$ cat src/rtl/cpu_pkg.sv
// ---------------------------------------------------------------------------
// cpu_pkg: shared MDU op and state encodings                      rev 1.0
// ---------------------------------------------------------------------------
`default_nettype none

package cpu_pkg;

  localparam logic [2:0] MDU_MULT  = 3'd0;
  localparam logic [2:0] MDU_MULTU = 3'd1;
  localparam logic [2:0] MDU_DIV   = 3'd2;
  localparam logic [2:0] MDU_DIVU  = 3'd3;
  localparam logic [2:0] MDU_MTHI  = 3'd4;
  localparam logic [2:0] MDU_MTLO  = 3'd5;

  typedef enum logic [1:0] {
    MDU_IDLE = 2'd0,
    MDU_RUN  = 2'd1,
    MDU_FIX  = 2'd2
  } mdu_state_e;

  function automatic logic mdu_op_signed(input logic [2:0] op);
    return (op == MDU_MULT) || (op == MDU_DIV);
  endfunction

  function automatic logic mdu_op_div(input logic [2:0] op);
    return (op == MDU_DIV) || (op == MDU_DIVU);
  endfunction

endpackage

`default_nettype wire

$ cat src/rtl/mdu_divstep.sv
// ---------------------------------------------------------------------------
// mdu_divstep: combinational BPC-bit restoring divide step (MDU_DIV_EN) rev 1.0
// ---------------------------------------------------------------------------
`default_nettype none

module mdu_divstep
  import cpu_pkg::*;
#(
  parameter int WIDTH = 64,
  parameter int BPC   = 1
) (
  input  logic [WIDTH-1:0] rem_i,
  input  logic [WIDTH-1:0] dvd_i,
  input  logic [WIDTH-1:0] dvsr_i,
  output logic [WIDTH-1:0] rem_o,
  output logic [WIDTH-1:0] dvd_o
);

  logic [WIDTH:0]   w_trial;
  logic [WIDTH-1:0] w_rem;
  logic [WIDTH-1:0] w_dvd;

  // Dividend bits leave the top of dvd while quotient bits enter at the bottom.
  always_comb begin
    w_rem   = rem_i;
    w_dvd   = dvd_i;
    w_trial = '0;
    for (int i = 0; i < BPC; i++) begin
      w_trial = {w_rem, w_dvd[WIDTH-1]};
      w_dvd   = {w_dvd[WIDTH-2:0], 1'b0};
      if (w_trial >= {1'b0, dvsr_i}) begin
        w_trial  = w_trial - {1'b0, dvsr_i};
        w_dvd[0] = 1'b1;
      end
      w_rem = w_trial[WIDTH-1:0];
    end
  end

  assign rem_o = w_rem;
  assign dvd_o = w_dvd;

endmodule

`default_nettype wire

$ cat src/rtl/mdu_iter.sv
// ---------------------------------------------------------------------------
// mdu_iter: iterative multiply/divide unit with HI/LO; divider under MDU_DIV_EN
// rev 1.0
// ---------------------------------------------------------------------------
`default_nettype none

module mdu_iter
  import cpu_pkg::*;
#(
  parameter int WIDTH = 64,
  parameter int BPC   = 1
) (
  input  logic             clk,
  input  logic             rstn,
  input  logic             start,
  input  logic [2:0]       op,
  input  logic             dword,
  input  logic [WIDTH-1:0] a,
  input  logic [WIDTH-1:0] b,
  input  logic             abort,
  output logic             busy,
  output logic             done,
  output logic             illegal,
  output logic [WIDTH-1:0] hi,
  output logic [WIDTH-1:0] lo
);

  localparam int                 C_CNT_W    = $clog2(WIDTH) + 1;
  localparam logic [C_CNT_W-1:0] C_CNT_32   = C_CNT_W'(32 / BPC);
  localparam logic [C_CNT_W-1:0] C_CNT_FULL = C_CNT_W'(WIDTH / BPC);
  localparam logic [WIDTH-1:0]   C_MASK32   = WIDTH'({32{1'b1}});
`ifdef MDU_DIV_EN
  localparam bit                 C_DIV_EN   = 1'b1;
`else
  localparam bit                 C_DIV_EN   = 1'b0;
`endif

  mdu_state_e           state_q;
  logic [C_CNT_W-1:0]   cnt_q;
  logic [WIDTH-1:0]     opa_q;
  logic [WIDTH-1:0]     opb_q;
  logic [2*WIDTH-1:0]   acc_q;
  logic [WIDTH-1:0]     hi_q;
  logic [WIDTH-1:0]     lo_q;
  logic                 is_div_q;
  logic                 n32_q;
  logic                 neg_res_q;
  logic                 neg_rem_q;
  logic                 dvz_q;
  logic                 busy_q;
  logic                 done_q;
  logic                 illegal_q;

  logic                 w_n32;
  logic [WIDTH-1:0]     w_mask;
  logic [WIDTH-1:0]     w_a_n;
  logic [WIDTH-1:0]     w_b_n;
  logic                 w_a_neg;
  logic                 w_b_neg;
  logic [WIDTH-1:0]     w_a_mag;
  logic [WIDTH-1:0]     w_b_mag;
  logic                 w_mdop;

  // 32-bit ops also apply when WIDTH is 32, whatever dword says.
  assign w_n32   = !dword || (WIDTH == 32);
  assign w_mask  = w_n32 ? C_MASK32 : '1;
  assign w_a_n   = a & w_mask;
  assign w_b_n   = b & w_mask;
  assign w_a_neg = mdu_op_signed(op) && (w_n32 ? a[31] : a[WIDTH-1]);
  assign w_b_neg = mdu_op_signed(op) && (w_n32 ? b[31] : b[WIDTH-1]);
  assign w_a_mag = w_a_neg ? ((-w_a_n) & w_mask) : w_a_n;
  assign w_b_mag = w_b_neg ? ((-w_b_n) & w_mask) : w_b_n;
  assign w_mdop  = (op == MDU_MULT) || (op == MDU_MULTU) || (C_DIV_EN && mdu_op_div(op));

  // MSB-first shift-add: acc = acc * 2^BPC + multiplicand * digit.
  logic [BPC-1:0]     w_digit;
  logic [2*WIDTH-1:0] w_mul_acc;

  assign w_digit = opa_q[WIDTH-1 -: BPC];

  always_comb begin
    w_mul_acc = acc_q << BPC;
    for (int j = 0; j < BPC; j++) begin
      if (w_digit[j]) begin
        w_mul_acc = w_mul_acc + ({{WIDTH{1'b0}}, opb_q} << j);
      end
    end
  end

  logic [WIDTH-1:0] w_div_rem;
  logic [WIDTH-1:0] w_div_dvd;

`ifdef MDU_DIV_EN
  mdu_divstep #(
    .WIDTH (WIDTH),
    .BPC   (BPC)
  ) u_divstep (
    .rem_i  (acc_q[WIDTH-1:0]),
    .dvd_i  (opa_q),
    .dvsr_i (opb_q),
    .rem_o  (w_div_rem),
    .dvd_o  (w_div_dvd)
  );
`else
  assign w_div_rem = '0;
  assign w_div_dvd = '0;
`endif

  function automatic logic [WIDTH-1:0] sext32(input logic [WIDTH-1:0] x);
    return x[31] ? (x | ~C_MASK32) : (x & C_MASK32);
  endfunction

  logic [2*WIDTH-1:0] w_prod;
  logic [WIDTH-1:0]   w_quo;
  logic [WIDTH-1:0]   w_rem;
  logic [WIDTH-1:0]   w_res_hi;
  logic [WIDTH-1:0]   w_res_lo;

  // Sign fix-up; most-negative / -1 wraps back to most-negative naturally.
  always_comb begin
    w_prod = neg_res_q ? -acc_q : acc_q;
    w_quo  = neg_res_q ? -opa_q : opa_q;
    w_rem  = neg_rem_q ? -acc_q[WIDTH-1:0] : acc_q[WIDTH-1:0];
    if (dvz_q) begin
      w_quo = '1;
    end
    if (is_div_q) begin
      w_res_hi = w_rem;
      w_res_lo = w_quo;
    end else if (n32_q) begin
      w_res_hi = WIDTH'(w_prod[63:32]);
      w_res_lo = w_prod[WIDTH-1:0];
    end else begin
      w_res_hi = w_prod[2*WIDTH-1:WIDTH];
      w_res_lo = w_prod[WIDTH-1:0];
    end
    if (n32_q) begin
      w_res_hi = sext32(w_res_hi);
      w_res_lo = sext32(w_res_lo);
    end
  end

  always_ff @(posedge clk or negedge rstn) begin
    if (!rstn) begin
      state_q   <= MDU_IDLE;
      cnt_q     <= '0;
      opa_q     <= '0;
      opb_q     <= '0;
      acc_q     <= '0;
      hi_q      <= '0;
      lo_q      <= '0;
      is_div_q  <= 1'b0;
      n32_q     <= 1'b0;
      neg_res_q <= 1'b0;
      neg_rem_q <= 1'b0;
      dvz_q     <= 1'b0;
      busy_q    <= 1'b0;
      done_q    <= 1'b0;
      illegal_q <= 1'b0;
    end else begin
      done_q    <= 1'b0;
      illegal_q <= 1'b0;
      unique case (state_q)
        MDU_IDLE: begin
          if (start && !abort) begin
            if (w_mdop) begin
              state_q   <= MDU_RUN;
              busy_q    <= 1'b1;
              cnt_q     <= w_n32 ? C_CNT_32 : C_CNT_FULL;
              // Top-align the shifted operand so N-bit ops finish in N/BPC steps.
              opa_q     <= w_n32 ? (w_a_mag << (WIDTH - 32)) : w_a_mag;
              opb_q     <= w_b_mag;
              acc_q     <= '0;
              is_div_q  <= mdu_op_div(op);
              n32_q     <= w_n32;
              neg_res_q <= w_a_neg ^ w_b_neg;
              neg_rem_q <= w_a_neg;
              dvz_q     <= mdu_op_div(op) && (w_b_n == '0);
            end else if (op == MDU_MTHI) begin
              hi_q <= a;
            end else if (op == MDU_MTLO) begin
              lo_q <= a;
            end else begin
              illegal_q <= 1'b1;
            end
          end
        end
        MDU_RUN: begin
          if (abort) begin
            state_q <= MDU_IDLE;
            busy_q  <= 1'b0;
          end else begin
            cnt_q <= cnt_q - C_CNT_W'(1);
            if (cnt_q == C_CNT_W'(1)) begin
              state_q <= MDU_FIX;
            end
            if (is_div_q) begin
              acc_q <= {{WIDTH{1'b0}}, w_div_rem};
              opa_q <= w_div_dvd;
            end else begin
              acc_q <= w_mul_acc;
              opa_q <= opa_q << BPC;
            end
          end
        end
        MDU_FIX: begin
          state_q <= MDU_IDLE;
          busy_q  <= 1'b0;
          if (!abort) begin
            hi_q   <= w_res_hi;
            lo_q   <= w_res_lo;
            done_q <= 1'b1;
          end
        end
        default: begin
          state_q <= MDU_IDLE;
          busy_q  <= 1'b0;
        end
      endcase
    end
  end

  assign busy    = busy_q;
  assign done    = done_q;
  assign illegal = illegal_q;
  assign hi      = hi_q;
  assign lo      = lo_q;

endmodule

`default_nettype wire

$ cat config.mk
export PLATFORM = ihp-sg13g2
export DESIGN_NAME = mdu_iter
export DESIGN_NICKNAME = d
export VERILOG_FILES = /design/src/rtl/cpu_pkg.sv /design/src/rtl/mdu_divstep.sv /design/src/rtl/mdu_iter.sv
export SDC_FILE = /design/constraint.sdc
export NUM_CORES = 2
export LEC_CHECK = 0
export ABC_AREA = 1
export ABC_CLOCK_PERIOD_IN_PS = 10300
export BUFFER_PORTS_ARGS = -buffer_cell sg13g2_buf_2
export CORE_ASPECT_RATIO = 0.6
export CORE_MARGIN = 22
export CORE_UTILIZATION = 35
export CTS_BUF_LIST = sg13g2_buf_16
export DETAILED_ROUTE_END_ITERATION = 12
export HOLD_SLACK_MARGIN = 0.08
export SYNTH_ARGS = -nofsm -noshare
export SYNTH_HDL_FRONTEND = slang
export SYNTH_SLANG_ARGS = --single-unit
$ cat constraint.sdc
create_clock -name clk -period 10.3 [get_ports clk]
set_input_delay 2.06 -clock clk [delete_from_list [all_inputs] [get_ports clk]]
set_output_delay 2.06 -clock clk [all_outputs]
set_load 0.01 [all_outputs]
* Yosys cells after proc, flatten, opt, wreduce, memory -nomap -nowiden
Cells that the tools add are included.
** Word-level totals
- Flip-flop bits (word level) :: 401
- Bits in latches :: 0
- RAM bits :: 0
- Bits in read-only memories :: 0
- Output and inout bits :: 131
- Memories kept :: 0
** Cells by class
- Add/sub/neg operators :: 7
- $mul :: 0
- Div/mod/pow operators :: 0
- Order comparisons :: 0
- Eq/ne operators :: 18
- Shift-type cells :: 0
- Muxes and demuxes :: 60
- Bitwise operators :: 5
- Reductions and logical operators :: 20
** Operators by type and width (number)
- 64-bit 2-to-1 mux :: 27
- 128-bit 2-to-1 mux :: 6
- 64-bit one-hot mux with 2 select lines :: 3
- 64-bit bitwise AND :: 4
- 64-bit negator :: 4
- 128-bit one-hot mux with 2 select lines :: 1
- 128-bit by 64-bit adder with 128-bit output :: 1
- 128-bit negator :: 1
- 64-bit logical NOT :: 1
- 7-bit 2-to-1 mux :: 4
- 2-bit inequality test, second input constant :: 9
- 7-bit one-hot mux with 2 select lines :: 1
- 1-bit 2-to-1 mux :: 12
- 3-bit AND reduction :: 3
- 2-bit 2-to-1 mux :: 4
- 7-bit by 1-bit == test with 1-bit output, second input constant :: 1
- 7-bit by 1-bit subtractor with 7-bit output, second input constant :: 1
- 3-bit by 2-bit == test with 1-bit output, second input constant :: 2
- 3-bit == test, second input constant :: 2
- 6-bit AND reduction :: 1
- 5-bit AND reduction :: 1
- 1-bit logical AND :: 4
- 2-bit one-hot mux with 2 select lines :: 1
- 4-bit AND reduction :: 1
- 11 further kinds :: 15

* Longest topological paths before layout
- Word-level depth :: 9
- Mapped depth :: 42
- Gate-level depth less buffers :: 40

* Worst setup path before layout
No wires, ideal clock.
- Kind :: input-to-reg
- Start :: input port b[3]
- End :: register opb_q[58]
- Arrival :: 4.962 ns
- Required time :: 10.181 ns
- Slack :: 5.219 ns
- Cell stages on the path :: 39
- Buffers on the path :: 2
- Cells stage by stage :: inv_1 -> nand4_1 -> nor2_2 -> nand2_2 -> nor2_2 -> nand3_1 -> nor2_1 -> nand2_2 -> nor2_2 -> nand2_2 -> nor3_1 -> nand2b_2 -> nor2_2 -> nand2b_2 -> nor3_1 -> nand2b_2 -> nor2_2 -> nand2b_2 -> [3 not listed] -> inv_1 -> nor2_2 -> inv_1 -> nor3_2 -> nand3_1 -> buf_4 -> nor3_2 -> nand3_1 -> nor2b_2 -> nand2_2 -> nor2b_2 -> buf_8 -> nand2_1 -> nand2_1 -> nand2_2 -> nor2_1 -> nand2b_1 -> nand2_1
** On the way
- Longest elaborated chain between the ends :: 4
** Ends and longest elaborated chain
- from (decl) :: line mdu_iter.sv:19 : input logic [WIDTH-1:0] b,
- 64-bit bitwise AND :: line mdu_iter.sv:68 : assign w_b_n = b & w_mask;
- 64-bit negator :: line mdu_iter.sv:72 : assign w_b_mag = w_b_neg ? ((-w_b_n) & w_mask) : w_b_n;
- 64-bit bitwise AND :: line mdu_iter.sv:72
- 64-bit 2-to-1 mux :: line mdu_iter.sv:72
- to (signal assigned) :: line mdu_iter.sv:172 : opb_q <= w_b_mag;
- to (decl) :: line mdu_iter.sv:41 : logic [WIDTH-1:0] opb_q;
Every way passes these cells.
A chain may end at the register's enable or synchronous reset.

* Worst setup path after layout
- Start :: input port a[0]
- End :: register opa_q[63]
** On the way
- Longest elaborated chain between the ends :: 8
** Ends and longest elaborated chain
- from (decl) :: line mdu_iter.sv:18 : input logic [WIDTH-1:0] a,
- 64-bit bitwise AND :: line mdu_iter.sv:67 : assign w_a_n = a & w_mask;
- 64-bit negator :: line mdu_iter.sv:71 : assign w_a_mag = w_a_neg ? ((-w_a_n) & w_mask) : w_a_n;
- 64-bit bitwise AND :: line mdu_iter.sv:71
- 64-bit 2-to-1 mux :: line mdu_iter.sv:71
- 64-bit 2-to-1 mux :: line mdu_iter.sv:171 : opa_q <= w_n32 ? (w_a_mag << (WIDTH - 32)) : w_a_mag;
- 64-bit 2-to-1 mux :: line mdu_iter.sv:166 : if (w_mdop) begin
- 64-bit 2-to-1 mux :: line mdu_iter.sv:165 : if (start && !abort) begin
- 64-bit one-hot mux with 2 select lines :: line mdu_iter.sv:163 : unique case (state_q)
- to (signal assigned) :: line mdu_iter.sv:171
- to (signal assigned) :: line mdu_iter.sv:199 : opa_q <= w_div_dvd;
- to (signal assigned) :: line mdu_iter.sv:202 : opa_q <= opa_q << BPC;
- to (decl) :: line mdu_iter.sv:40 : logic [WIDTH-1:0] opa_q;
Every way passes these cells. The select of a mux whose other input is x is not followed.

==> out/qor.yml <==
cts:
  cts_root_buf: "buf_16"
  clk_latency_ps: 320
  hold_buffers: 0
  cts-resized-gates: 0
  cts_tree: "done"
  clk_path_buf_depth: 3
  clkTransAtPathRegs_ps: 30
  cts_setup_buffers: 0
  cts_sinks: 401
  numCtsBuffers: 60
  htreeDepth: 3
sta:
  hold_viol_final: 0
  finalSetupViolations: 0
  rsz0062_at_grt: "false"
  worst_slew_pin_slew_ps: 829
  drv_fanout: 0
  finClkSkew_ps: 14.8
  slew_headroom_pct: 66.9
  setup_tns_ps: 0
  fin_crit_sh_pct: 54.0
  drv_slew: 0
  fmax_ghz: 0.180
  holdWs_ps: 280
  period_needed_ps: 5560
worst_setup_path:
  critPathMaxFanout: 5
  end_kind: "flop"
  crit_arrival_ps: 5760
  cp_common_cell: "nor2_2"
  worstSetupPathType: "in2reg"
  max_stage_delay_ps: 190
  required_ps: 10500
  worstSetupStartpointType: "input pin"
  slowest_stage: "nand4_1"
synth:
  synth_top_area_share_pct: 31.7
  ys.flop_type: "dfrbpq_1"
  ys_warn_count: 1
  synth_area_leaders: "dfrbpq_1 (32%), a21oi_1 (9.1%), nand2_1 (8.5%)"
  syn_area_um2: 62000
  synth-seq-cells: 401
  avgSynthCellArea_um2: 11.8
  synthDistinctLibCells: 36
  synth-seq-area-share_pct: 31.7
  syn_inst: 5272
  synth_fp_nets: 5408
  synth_top_area_cell: "dfrbpq_1"
run:
  maxCapViolCount: 0
power_and_ir_drop:
  internal_power_mw: 4.35
  finalPower_mw: 6.63
  p_seq_share_pct: 45.6
  clockPowerShare_pct: 22.3
  pwr-share-comb_pct: 32.1
  p_sw_share_pct: 34.2
  power_density_nw_per_um2: 101
  switching_power_mw: 2.27
  p_leak_nw: 7150
  ir_drop_mv: 6.45
detailed_routing:
  wl_per_cell_um: 36.9
  antenna_left: 0
  drtIter0Drc: 2819
  drc_errors: 0
  firstDrtPassIters: 7
  via_count: 37839
  drt_wl_total_um: 203000
  drt-vias-per-instance: 6.87
run_status:
  status: "finished clean"
global_route:
  grt.total_usage_pct: 11.7
  grt_max_degree: 9
  grt_overflow: 0
  antenna_found_initial: 0
  grt_pass1_vias: 37427
  grt_pass1_wl_um: 289000
placed_design:
  gp_routability_congestion: 0.616
  dp.cells: 5437
  io_buffers: 266
  dpl.hpwl_um: 171000
finish:
  layout-drive-gt1-share_pct: 8.56
  fillers: 11686
  area_growth_pct: 6.22
  layout_commonest_cell: "nand2_1"
  most-common-layout-cells: "nand2_1 (723), a21oi_1 (625), inv_1 (601), o21ai_1 (543), nor2_1 (473)"
  diodes: 0
  fin_util_pct: 37.3
  final_cells: 5504
  nNetsFinal: 5635
die:
  core_area_um2: 177000
  start_util_pct: 35.1
  core.rowCount: 86
  die_w_um: 587
  tap_cells: 0
  io_pins: 267
  die_h_um: 370
  die_area_um2: 217000
hold_path:
  hp-class: "reg2reg"
==> routing by layer <==
metal	wire length, um	track usage (%)
Metal5	3300	0.512
Metal4	10800	0.556
Metal3	108000	23.0
Metal2	80500	22.5
==> power groups by stage <==
stage               Sequential [mW]  Combinational, mW  Clock, mW
floorplan                      2.87               1.37          0
global placement               3.02               2.04          0
detailed placement             3.02               2.07          0
CTS                            3.01               2.08       1.46
global route                   3.06               2.32       1.52
finish                         3.02               2.13       1.48
==> cell usage after synthesis, drive strengths merged, types with 45 or more instances <==
| cell type | number |
|---|---|
| xnor2 | 163 |
| nand4 | 45 |
| nor4 | 48 |
| nand3 | 378 |
| nand2 | 766 |
| nor2 | 512 |
| inv | 618 |
| buf | 520 |
| nand3b | 54 |
| dfrbpq | 401 |
| o21ai | 543 |
| a22oi | 168 |
| a21oi | 632 |
| nor2b | 51 |
| a21o | 94 |
| nor3 | 86 |
| nand2b | 79 |
==> through the flow <==
stage	setup slack (ps)	area (um^2)
floorplan	5220	62000
global placement	4470	62900
detailed placement	4480	62900
CTS	4870	65900
global route	4250	65900
finish	4740	65900
==> cell families after synthesis <==
family | share of synthesized area (%)
compound gates | 22.8
buf+inv | 12.9
flops | 31.7
simple gates | 27.9
xor+xnor | 4.66
==> critical path, delay by kind of cell <==
family / cells / cell delay, ps
AOI/OAI and AO/OA: 1 / 90
buffers and inverters: 5 / 360
and+or+nand+nor: 32 / 3240
==> flip-flops by register name (all words and copies together) (netlist names) <==
name,cells
n32_q,1
dvz_q,1
done,1
is_div_q,1
hi,64
neg_res_q,1
lo,64
state_q,2
opb_q,64
busy,1
cnt_q,7
acc_q,128
neg_rem_q,1
opa_q,64
illegal,1
==> area by class of cell <==
type                            count  area (um^2)  share of cell area (%)
Clock buffer                       66         2990                    4.54
Clock inverter                      1         5.44                 0.00826
Inverter                          618         3410                    5.18
Multi-Input combinational cell   3733        34400                    52.2
Sequential cell                   401        19600                    29.8
Timing Repair Buffer              685         5450                    8.28
==> final timing paths <==
kind | depth (start not counted) | to | from | slack (ps)
min | 1 | dvz_q$_DFFE_PN0P_ | dvz_q$_DFFE_PN0P_ | 280
max reg2reg | 23 | hi[50]$_DFFE_PN0P_ | acc_q[0]$_DFFE_PN0P_ | 4760
max in group asynchronous | 8 | opb_q[55]$_DFFE_PN0P_ | rstn | 6280
max | 38 | opa_q[63]$_DFFE_PN0P_ | a[0] | 4740
min reg2reg | 1 | dvz_q$_DFFE_PN0P_ | dvz_q$_DFFE_PN0P_ | 280
min in group asynchronous | 1 | opa_q[52]$_DFFE_PN0P_ | rstn | 2030
(Power assumes the default switching activity.)
